### src/rtl/pkg_graybin.sv
// Shared read-path definitions for the gray/binary async FIFO slice.
package pkg_graybin;
    localparam int DATASIZE = 8;
endpackage

### src/rtl/rd_skid_buf.sv
// Circular skid buffer that absorbs the FIFO read latency.
module rd_skid_buf
    import pkg_graybin::*;
#(
    parameter int DEPTH = 3,
    parameter int LW    = $clog2(DEPTH + 1)
) (
    input  logic                rclk,
    input  logic                clr,
    input  logic                push,
    input  logic                pop,
    input  logic [DATASIZE-1:0] din,
    output logic [DATASIZE-1:0] dout,
    output logic                valid,
    output logic [LW-1:0]       occ
);

    localparam int PW = (DEPTH > 1) ? $clog2(DEPTH) : 1;

    logic [DATASIZE-1:0] mem [DEPTH];
    logic [PW-1:0]       wr_ptr;
    logic [PW-1:0]       rd_ptr;

    function automatic logic [PW-1:0] nxt(input logic [PW-1:0] p);
        return (p == PW'(DEPTH - 1)) ? '0 : p + 1'b1;
    endfunction

    always_ff @(posedge rclk) begin
        if (clr) begin
            wr_ptr <= '0;
            rd_ptr <= '0;
            occ    <= '0;
        end else begin
            if (push) wr_ptr <= nxt(wr_ptr);
            if (pop)  rd_ptr <= nxt(rd_ptr);
            unique case (1'b1)
                push && !pop: occ <= occ + LW'(1);
                pop && !push: occ <= occ - LW'(1);
                default:      occ <= occ;
            endcase
        end
    end

    // Storage carries no reset; contents are only read while occ != 0.
    always_ff @(posedge rclk) begin
        if (push && !clr) mem[wr_ptr] <= din;
    end

    assign dout  = mem[rd_ptr];
    assign valid = (occ != '0);

endmodule

### src/rtl/rd_stream_adapter.sv
// Drains the async FIFO read port into a valid/ready stream at one word per cycle.
module rd_stream_adapter
    import pkg_graybin::*;
#(
    parameter int BUF_DEPTH = 3,
    parameter int CNT_W     = 32
) (
    input  logic                           rclk,
    input  logic                           rrst,
    output logic                           rden,
    input  logic [DATASIZE-1:0]            odata,
    input  logic                           rd_empty,
    input  logic                           flush,
    output logic                           m_valid,
    output logic [DATASIZE-1:0]            m_data,
    input  logic                           m_ready,
    output logic [$clog2(BUF_DEPTH+1)-1:0] buf_level,
    output logic [CNT_W-1:0]               words_out
);

    localparam int LW = $clog2(BUF_DEPTH + 1);
    localparam logic [LW:0] DEPTH_V = (LW + 1)'(BUF_DEPTH);

    logic          inflight;
    logic [LW-1:0] occ;
    logic [LW:0]   pending;
    logic          clr;
    logic          push;
    logic          pop;

    // Occupancy plus the word already requested bounds the next request.
    assign pending = {1'b0, occ} + (LW + 1)'(inflight);
    assign rden    = !rrst && !flush && !rd_empty && (pending < DEPTH_V);

    assign clr  = rrst || flush;
    assign push = inflight && !flush;
    assign pop  = m_valid && m_ready && !flush;

    rd_skid_buf #(
        .DEPTH (BUF_DEPTH),
        .LW    (LW)
    ) u_buf (
        .rclk  (rclk),
        .clr   (clr),
        .push  (push),
        .pop   (pop),
        .din   (odata),
        .dout  (m_data),
        .valid (m_valid),
        .occ   (occ)
    );

    always_ff @(posedge rclk) begin
        if (rrst) begin
            inflight  <= 1'b0;
            words_out <= '0;
        end else begin
            inflight <= rden;
            if (pop) words_out <= words_out + CNT_W'(1);
        end
    end

    assign buf_level = occ;

    no_overflow: assert property (
        @(posedge rclk) disable iff (rrst) pending <= DEPTH_V
    );

endmodule

### config.mk
export PLATFORM = ihp-sg13g2
export DESIGN_NAME = rd_stream_adapter
export DESIGN_NICKNAME = d
export VERILOG_FILES = /design/src/rtl/pkg_graybin.sv /design/src/rtl/rd_skid_buf.sv /design/src/rtl/rd_stream_adapter.sv
export SDC_FILE = /design/constraint.sdc
export NUM_CORES = 1
export LEC_CHECK = 0
export BUFFER_PORTS_ARGS = -buffer_cell sg13g2_buf_2
export CORE_UTILIZATION = 56
export DETAILED_ROUTE_END_ITERATION = 16
export PLACE_DENSITY = 0.84
export SYNTH_ARGS = -nofsm -noshare
export SYNTH_HDL_FRONTEND = slang
export SYNTH_SLANG_ARGS = --single-unit
### constraint.sdc
create_clock -name rclk -period 1.4 [get_ports rclk]
set_input_delay 0.07 -clock rclk [delete_from_list [all_inputs] [get_ports rclk]]
set_output_delay 0.07 -clock rclk [all_outputs]
set_load 0.01 [all_outputs]
Word level (Yosys, flattened, before mapping). Memories as Yosys holds them, arrays and structs flattened. A register that Yosys moved wholly into a read port is not among the register bits. Index checks and enable logic that the tools add are counted.

$add $sub $neg: 6. Order comparisons: 1. Eq/ne operators: 2. Muxes and demuxes: 7. Reduce and logical (&&, ||, !) cells: 18.

Operator list (number): 32-bit by 1-bit adder with 32-bit output (second input constant) (1); 1-bit logical AND (9); 2-bit two-way mux (4); 2-bit by 1-bit adder with 2-bit output (second input constant) (3); 1-bit zero test (6); 2-bit equality test (second input constant) (2); 2-bit case mux with 2 select lines (1); 2-bit nonzero test (2); 2-bit by 1-bit adder with 3-bit output (1); 3-bit by 2-bit less-than comparator with 1-bit output (second input constant) (1); 1-bit two-way mux (2); 2-bit by 1-bit subtractor with 2-bit output (second input constant) (1); 1-bit logical OR (1).

Register bits: 39. RAM bits: 24. Input port bits: 13. Output and inout bits: 44. Memories kept: 1.

Memories: u_buf.mem (depth 3, width 8, rd ports 1, clocked after memory_dff 1, write ports 1, line rd_skid_buf.sv:20) `logic [DATASIZE-1:0] mem [DEPTH];`.

Logic depth before layout (Yosys ltp). Gate-level depths: netlist of the first run.

Depth in word-level cells: 6. Mapped depth: 7. Gate-level depth less buffers: 4.

By module. A second synthesis of the first run with hierarchy kept.

Cell total of the unflattened synthesis: 291. Area, all modules: 5651.8 um2.

By module, submodules not included: rd_stream_adapter (times used 1, cells each 170, area each 3011.9 um2, seq. area each 1616.6 um2); rd_skid_buf (times used 1, cells each 121, area each 2639.9 um2, seq. area each 1567.6 um2).

Worst setup path after synthesis of the first run. Ideal clock, no wire load.

Path type: register to register. From: register words_out[4]. To: register words_out[24]. Library setup time: 0.122 ns. Arrival: 1.136 ns. Data required time: 1.278 ns. Setup slack: 0.142 ns. Cell stages (with the launch flop): 7. Path buffers: 2. Cell sequence: dfrbpq_1 -> nand4_1 -> or4_1 -> buf_4 -> buf_8 -> nor4_2 -> mux2_1.

Cells in the longest elaborated chain, start to end: 1.

RTL lines: start: declaration (line rd_stream_adapter.sv:18) `output logic [CNT_W-1:0] words_out`; start signal: assignment (line rd_stream_adapter.sv:59) `if (pop) words_out <= words_out + CNT_W'(1);`; 32-bit by 1-bit adder with 32-bit output (line rd_stream_adapter.sv:59).

No other way between the ends. A chain may end at the register's enable or synchronous reset.

Worst setup path after layout of the first run.
From: register words_out[8]. To: register words_out[21].

The elaborated chain is that of the path after synthesis.

==> qor.yml, run 1 <==
hold_depth: 4
totalWireLength_mm: 10.67
hold_class: "in2reg"
root_buffer: "buf_4"
worst_pin_slew_ns: 0.2913
cp_data_required_time_ns: 1.61
start_util: 0.5890
io_pins: 57
grt_util_metal4: 0
timing.final.ws_setup_ns: 0.1089
avgSynthCellArea_um2: 18.29
die_y_um: 138.0
insertion_delay_ns: 0.33
syn_area_mm2: 0.005946
grt_setup_unrepaired: "no"
tap-cell-count: 0
fmax_mhz: 774.5
syn2layout_area_growth_pct: 28.29
hold_viol: 0
worst_r2r_path_depth: 6
drc: 0
ant_nets: 0
peakVddDrop_mv: 6.907
dr.pass1.iters: 4
antenna_cells: 0
max_cap_violations: 0
antenna_found_initial: 0
drv_fanout: 1
fp-row-count: 26
layout_worst_path_cycle_share: 0.9222
rr_startpoint: "words_out[8]"
violations: "max-fanout violations"
place_congestion: 0.4923
layoutNonFillerInstCount: 500
ys_types: 28
timing.rr.end: "words_out[21]"
grt_pass1_wl_mm: 17.32
cts.clk_slew.worst_paths_ns: 0.03
critPathLaunch: "words_out[8]"
min_period_ns: 1.291
grt_overflow_total: 0
die_w_um: 138.0
drive_gt1_frac: 0.1560
min_to: "u_buf.occ[1]"
cts_max_path_buffers: 2
synth_top_cell_area_share: 0.5356
setup-tns-final_ns: 0
most-common-layout-cells: "dfrbpq_1, tiehi, buf_2"
grtUsageTotal: 0.07948
regToRegSetupSlack_ns: 0.11
cts_made_buffers: 17
power_mw: 4.331
yosysSeqAreaShare: 0.5356
power_leakage_nw: 198.8
synth_area_leaders: "dfrbpq_1, mux2_1, nor2_1, nor2b_1, nor3_1"
syn_inst: 325
avgViaCountPerCell: 5.272
hold_start: "m_ready"
drt_iter0_drc: 211
slew_headroom: 0.8838
coreArea_mm2: 0.01010
arrival_ns: 1.51
ys_warn_count: 1
grt_max_degree: 17
metal3_usage: 0.1164
crit_fanout: 7
vias: 2636
nets: 500
grt_pass1_vias: 2783
metal2_usage: 0.2141
slew_violations: 0
h-tree-depth: 4
numPortBuffers: 56
die_area_mm2: 0.01906
top_usage_layer: "Metal2"
synth_top_cell_by_area: "dfrbpq_1"
placed_cells: 455
cts_tree: "built"
ys_seq_elements: 65
status: "finished, violations left"
place_ws_ns: 0.07124
startpoint_type: "flip-flop"
worstSetupPathType: "reg2reg"
cp-end-kind: "flip-flop"
skew_ns: 0.006217
dp_hpwl_mm: 8.144
power_density_mw_per_mm2: 567.8
clock_sinks: 65
wire_per_inst_um: 21.34
setup_viol: 0
[cell usage after synthesis (all sizes together)]
cell type / number
nand3: 5
dfrbpq: 65
nand4: 8
and3: 2
and4: 1
xnor2: 12
nor4: 8
nand3b: 1
nand2: 20
inv: 13
or4: 3
o21ai: 16
nor2b: 24
nand2b: 4
or3: 7
buf: 17
a21oi: 18
tiehi: 1
mux2: 41
or2: 2
nor3: 20
nor2: 37
[worst max path at each step]
stage	end	cells after the start
after floorplan	words_out[24]	6
after global placement	words_out[11]	6
after detailed placement	words_out[11]	6
after CTS	words_out[11]	6
after global routing	words_out[21]	6
final	words_out[21]	6
[per-stage QoR]
stage,utilization,hold slack [ns],cell area [um^2]
3_5_place_dp,0.6887,0.1988,6953
3_3_place_gp,0.6887,0.1967,6953
2_1_floorplan,-,0.1287,6410
6_report,0.7556,0.02158,7628
4_1_cts,0.7534,0.004473,7606
5_1_grt,0.7556,0.01421,7628
[kinds of logic (layout without fill, tap and decap cells)]
| family | Yosys count | count (layout) | share of synthesized area |
|---|---|---|---|
| XOR/XNOR | 12 | 12 | 0.02930 |
| buffers and inverters | 30 | 141 | 0.04028 |
| flip-flops | 65 | 65 | 0.5356 |
| AO/OA/AOI/OAI | 34 | 34 | 0.05188 |
| AND/OR/NAND/NOR | 142 | 142 | 0.2167 |
| other | 1 | 65 | 0.001221 |
| multiplexers | 41 | 41 | 0.1251 |
[state kept, by name, indices dropped and copies added (netlist names), named ones only]
name and cells:
words_out 32, u_buf.occ 2, inflight 1, u_buf.mem 24, u_buf.rd_ptr 2, u_buf.wr_ptr 2
[metal layers]
metal | part of all wire | wire (um)
Metal5 | 0 | 0
Metal3 | 0.41 | 4345
Metal2 | 0.58 | 6135
Metal4 | 0.018 | 188
[where the power goes]
part / internal [mW] / switching (mW)
Combinational: 0.134 / 0.124
Sequential: 2.60 / 0.0252
Clock: 0.892 / 0.551
[final cells by class]
type | count | area, um^2
clock inverters | 15 | 81.65
inverters | 13 | 70.76
tie cells | 65 | 471.7
clock buffers | 17 | 391.9
fillers | 443 | 2468
repair buffers | 96 | 912.6
multi-input cells | 229 | 2515
flip-flops and latches | 65 | 3184
[repair_timing]
item	CTS	global route
hold buffers	11	0
endpoints found under the hold margin	27	0
endpoints found under the setup margin	0	2
resized for setup	0	0
setup buffers	0	2
[worst max-delay path, stage by stage (launching register included)]
cell and delay (ns):
dfrbpq_1 0.22, nand4_1 0.17, or4_1 0.24, buf_4 0.10, buf_4 0.09, nor3_1 0.16, mux2_1 0.20
No activity file was read; power rests on OpenSTA's default activity.
==> inputs of run 2 (changes only) <==
Settings changed: CORE_ASPECT_RATIO set to 1.5.
==> run 2 against run 1 <==
Effect of this change: the flow still finishes with violations (max-fanout violations); clock skew decreased by 0.0022 ns; power decreased by 0.37%; cell area increased by 0.12%; wire length decreased by 2.8%; largest power group unchanged.
==> qor.yml, run 2 (synthesis results as in run 1) <==
whs_ns: 0.07621
crit_fanout: 5
numPortBuffers: 56
worstSetupPathType: "reg2reg"
insertion_delay_ns: 0.33
wire_per_inst_um: 20.65
route.metal3.wl_mm: 3.800
root_buffer: "buf_4"
dr_wl_metal4_um: 273
avgViaCountPerCell: 5.327
crit_chain: "nand4_1 > or4_1 > buf_4 > buf_1 > nor3_1 > mux2_1"
grt_max_degree: 17
dp_hpwl_mm: 7.909
status: "finished, violations left"
grtUsageTotal: 0.08030
crit_family: "simple AND/OR/NAND/NOR gates"
clock_sinks: 65
io_pins: 57
most-common-layout-cells: "dfrbpq_1, tiehi, buf_2"
die_y_um: 161.2
vias: 2674
p_switching_mw: 0.6842
cts.clk_slew.worst_paths_ns: 0.03
grt_pass1_vias: 2669
h-tree-depth: 4
drive_gt1_frac: 0.1554
cts_resized: 0
largest_reg_flops: 32
peakVddDrop_mv: 5.611
power_mw: 4.315
p_clk_frac: 0.332
tap-cell-count: 0
start_util: 0.5707
cts_tree: "built"
critical-path-slowest-cell: "or4_1"
die_w_um: 119.1
pwr-share-seq: 0.609
drt_iter0_drc: 167
totalWireLength_mm: 10.37
power_leakage_nw: 219.0
coreArea_mm2: 0.01042
cts_made_buffers: 17
antenna_found_initial: 0
cp_data_required_time_ns: 1.62
startpoint_type: "flip-flop"
placed_cells: 456
arrival_ns: 1.55
worst-path-buf-inv: 2
antenna_cells: 0
hold_class: "in2reg"
dr.pass1.iters: 4
layout_worst_path_cycle_share: 0.9553
cpPeakStageDelay_ns: 0.29
nets: 502
hold_viol: 0
top_register: "words_out"
syn2layout_area_growth_pct: 28.44
drv_fanout: 1
cp-end-kind: "flip-flop"
power_density_mw_per_mm2: 565.0
drc: 0
min_period_ns: 1.337
worst_pin_slew_ns: 0.2731
grt_pass1_wl_mm: 16.83
place_congestion: 0.5111
ant_nets: 0
internal_power_mw: 3.631
fmax_mhz: 747.7
fp-row-count: 33
max_cap_violations: 0
violations: "max-fanout violations"
switching_share: 0.1586
combPwrFrac: 0.059
slew_violations: 0
cts_max_path_buffers: 2
top_layer_used: "Metal4"
grt_overflow_total: 0
die_area_mm2: 0.01920
slew_headroom: 0.8911
fin_util: 0.7330
skew_ns: 0.003970
drt-metal2-wl_mm: 6.291
top_regs: "words_out x32, u_buf.mem x24"
layoutNonFillerInstCount: 502
setup_viol: 0
==> run 2: cell types whose count changed in the layout (fill, tap and decap cells not counted) <==
cell   before  now
buf_4       3    2
buf_2      56   57
buf_1      27   29
==> run 2: power by group through the flow <==
stage / clock, mW / combinational [mW] / sequential (mW)
final: 1.43 / 0.254 / 2.63
after global routing: 1.55 / 0.283 / 2.63
after CTS: 1.46 / 0.254 / 2.63
after global placement: 0 / 0.225 / 2.65
after floorplan: 0 / 0.151 / 2.65
after detailed placement: 0 / 0.232 / 2.65
==> run 2: cell type report <==
class                   instances  area [um^2]
inverters                      13        70.76
clock buffers                  17        391.9
multi-input cells             229         2515
clock inverters                15        81.65
fillers                       467         2781
repair buffers                 98        921.7
flip-flops and latches         65         3184
tie cells                      65        471.7
==> run 2: worst paths after layout <==
path / slack [ns] / start / cells after the start / endpoint
setup / recovery: 0.06 / words_out[6] / 6 / words_out[21]
hold / removal: 0.08 / rrst / 3 / words_out[1]
setup reg to reg: 0.06 / words_out[6] / 6 / words_out[21]
hold reg to reg: 0.32 / u_buf.mem[0][3] / 1 / u_buf.mem[0][3]
==> run 2: metrics by stage <==
step            TNS, ns  cell area, um^2  worst slack, ns
4_1_cts               0             7608          0.06426
6_report              0             7637          0.06252
2_1_floorplan         0             6410           0.1418
3_5_place_dp          0             6955          0.08060
5_1_grt        -0.01846             7637         -0.01119
3_3_place_gp          0             6955           0.1359
==> run 2: worst register-to-register path, stage delays in order, from the launching register on <==
cell and delay, ns:
dfrbpq_1 0.22, nand4_1 0.16, or4_1 0.29, buf_4 0.11
buf_1 0.11, nor3_1 0.15, mux2_1 0.18
==> run 2: per-layer routing <==
| metal | vias to the layer above | GRT usage |
|---|---|---|
| Metal1 | 1448 | - |
| Metal2 | 1171 | 0.2312 |
| Metal3 | 55 | 0.1044 |
| Metal4 | 0 | 0.0004878 |
| Metal5 | - | 0 |
==> run 2: repair_timing <==
action / in CTS / in global routing
setup endpoints to repair: 0 / 7
hold buffers: 11 / 0
setup buffers: 0 / 3
hold endpoints to repair: 28 / 0
==> inputs of run 3 (changes only) <==
Settings changed: MAX_ROUTING_LAYER set to Metal4.
==> run 3 against run 2 <==
Effect of this change: the flow still finishes with violations (max-fanout violations); clock-buffer cell count is the same; hold slack gained 0.0020 ns; final cell count is the same; core utilization grew 0.24 points; non-clock buffer count is the same; clock skew is essentially flat; critical path depth is the same; sequential cell count is the same; power is essentially flat; critical endpoint is now words_out[24].
==> qor.yml, run 3 (synthesis results as in run 1) <==
hold_viol: 0
placed_area_mm2: 0.006955
regArea_mm2: 0.003184
critPathLaunch: "words_out[8]"
postLayoutCellArea_mm2: 0.007662
multi_input_area_mm2: 0.002540
crit_chain: "nand4_1 > or4_1 > buf_4 > buf_1 > nor4_2 > mux2_1"
fin_util: 0.7355
fmax_mhz: 745.1
totalWireLength_mm: 10.40
worstSetupPathType: "reg2reg"
clock_sinks: 65
top_regs: "words_out x32, u_buf.mem x24"
tap-cell-count: 0
power_leakage_nw: 217.7
startpoint_type: "flip-flop"
antenna_found_initial: 0
violations: "max-fanout violations"
cp-end-kind: "flip-flop"
antenna_cells: 0
cp_data_required_time_ns: 1.62
max_cap_violations: 0
die_area_mm2: 0.01920
cpPeakStageDelay_ns: 0.29
drt-metal2-wl_mm: 6.473
cts.clk_slew.worst_paths_ns: 0.03
min_period_ns: 1.342
die_y_um: 161.2
drc: 0
layoutNonFillerInstCount: 502
worst_pin_slew_ns: 0.2691
power_density_mw_per_mm2: 563.0
top_register: "words_out"
placed_cells: 456
drv_fanout: 1
grt_overflow_total: 0
die_w_um: 119.1
critical_path.endpoint: "words_out[24]"
root_buffer: "buf_4"
grt_pass1_wl_mm: 16.88
status: "finished, violations left"
dp_hpwl_mm: 7.909
wire_per_inst_um: 20.71
cts_tree: "built"
slew_violations: 0
place_congestion: 0.6389
h-tree-depth: 4
ant_nets: 0
timing.rr.end: "words_out[24]"
grt_max_degree: 17
critical-path-slowest-cell: "or4_1"
setup_viol: 0
grtUsageTotal: 0.1111
drive_gt1_frac: 0.1614
peakVddDrop_mv: 5.601
insertion_delay_ns: 0.33
hold_depth: 3
slew_headroom: 0.8927
crit_fanout: 5
avgViaCountPerCell: 5.303
arrival_ns: 1.56
syn2layout_area_growth_pct: 28.87
numPortBuffers: 56
drt_iter0_drc: 152
rr_startpoint: "words_out[8]"
most-common-layout-cells: "dfrbpq_1, tiehi, buf_2"
worst_r2r_path_depth: 6
route.metal3.wl_mm: 3.775
cts_made_buffers: 17
start_util: 0.5707
largest_reg_flops: 32
setup-tns-final_ns: 0
fillCellCount: 466
layout_worst_path_cycle_share: 0.9587
fp-row-count: 33
dr_wl_metal4_um: 146
skew_ns: 0.004062
regToRegSetupSlack_ns: 0.06
grt_pass1_vias: 2689
vias: 2662
coreArea_mm2: 0.01042
hold_class: "in2reg"
nets: 502
io_pins: 57
dr.pass1.iters: 4
cts_max_path_buffers: 2
[run 3: changes by cell type in the layout (fill, tap and decap cells not counted)]
| cell | previous run | this run |
|---|---|---|
| nor4_2 | 1 | 2 |
| nor3_1 | 20 | 18 |
| nor3_2 | 0 | 2 |
| nor4_1 | 7 | 6 |
[run 3: worst min-delay path by stage]
| stage | end | start |
|---|---|---|
| 3_3_place_gp | inflight | rd_empty |
| 5_1_grt | words_out[1] | rrst |
| 3_5_place_dp | inflight | rd_empty |
| 6_report | words_out[1] | rrst |
| 4_1_cts | words_out[1] | rrst |
| 2_1_floorplan | inflight | rd_empty |
[run 3: critical path, delay by kind of cell (launching register included)]
kind,cells,cell delay [ns]
buf+inv,2,0.23
flops,1,0.23
mux,1,0.18
simple gates,3,0.57
[run 3: what timing repair did]
item	in CTS	in global routing
setup endpoints to repair	0	8
setup buffers	0	3
resized for setup	0	3
hold buffers	11	0
hold endpoints to repair	28	0
[run 3: metal layers]
metal | track usage | vias up | part of all wire
Metal3 | 0.1050 | 42 | 0.36
Metal4 | 0.0004878 | 0 | 0.014
Metal2 | 0.2295 | 1175 | 0.62
Metal1 | - | 1445 | -
Metal5 | - | - | 0
[run 3: through the flow]
stage / hold WS [ns] / power, mW / worst slack (ns)
floorplan: 0.1287 / 2.797 / 0.1418
global placement: 0.1979 / 2.876 / 0.1359
detailed placement: 0.2034 / 2.886 / 0.08060
CTS: 0.05764 / 4.346 / 0.06426
global route: 0.05834 / 4.465 / -0.006764
finish: 0.07821 / 4.314 / 0.05781
[run 3: layout make-up]
class | instances | area share
flip-flops and latches | 65 | 0.4156
multi-input cells | 229 | 0.3315
repair buffers | 98 | 0.1203
tie cells | 65 | 0.06157
clock buffers | 17 | 0.05115
clock inverters | 15 | 0.01066
inverters | 13 | 0.009235
[run 3: power breakdown]
group          total, mW  internal (mW)  switching, mW
combinational      0.254          0.134          0.121
sequential          2.63           2.60         0.0238
clock               1.43          0.892          0.538
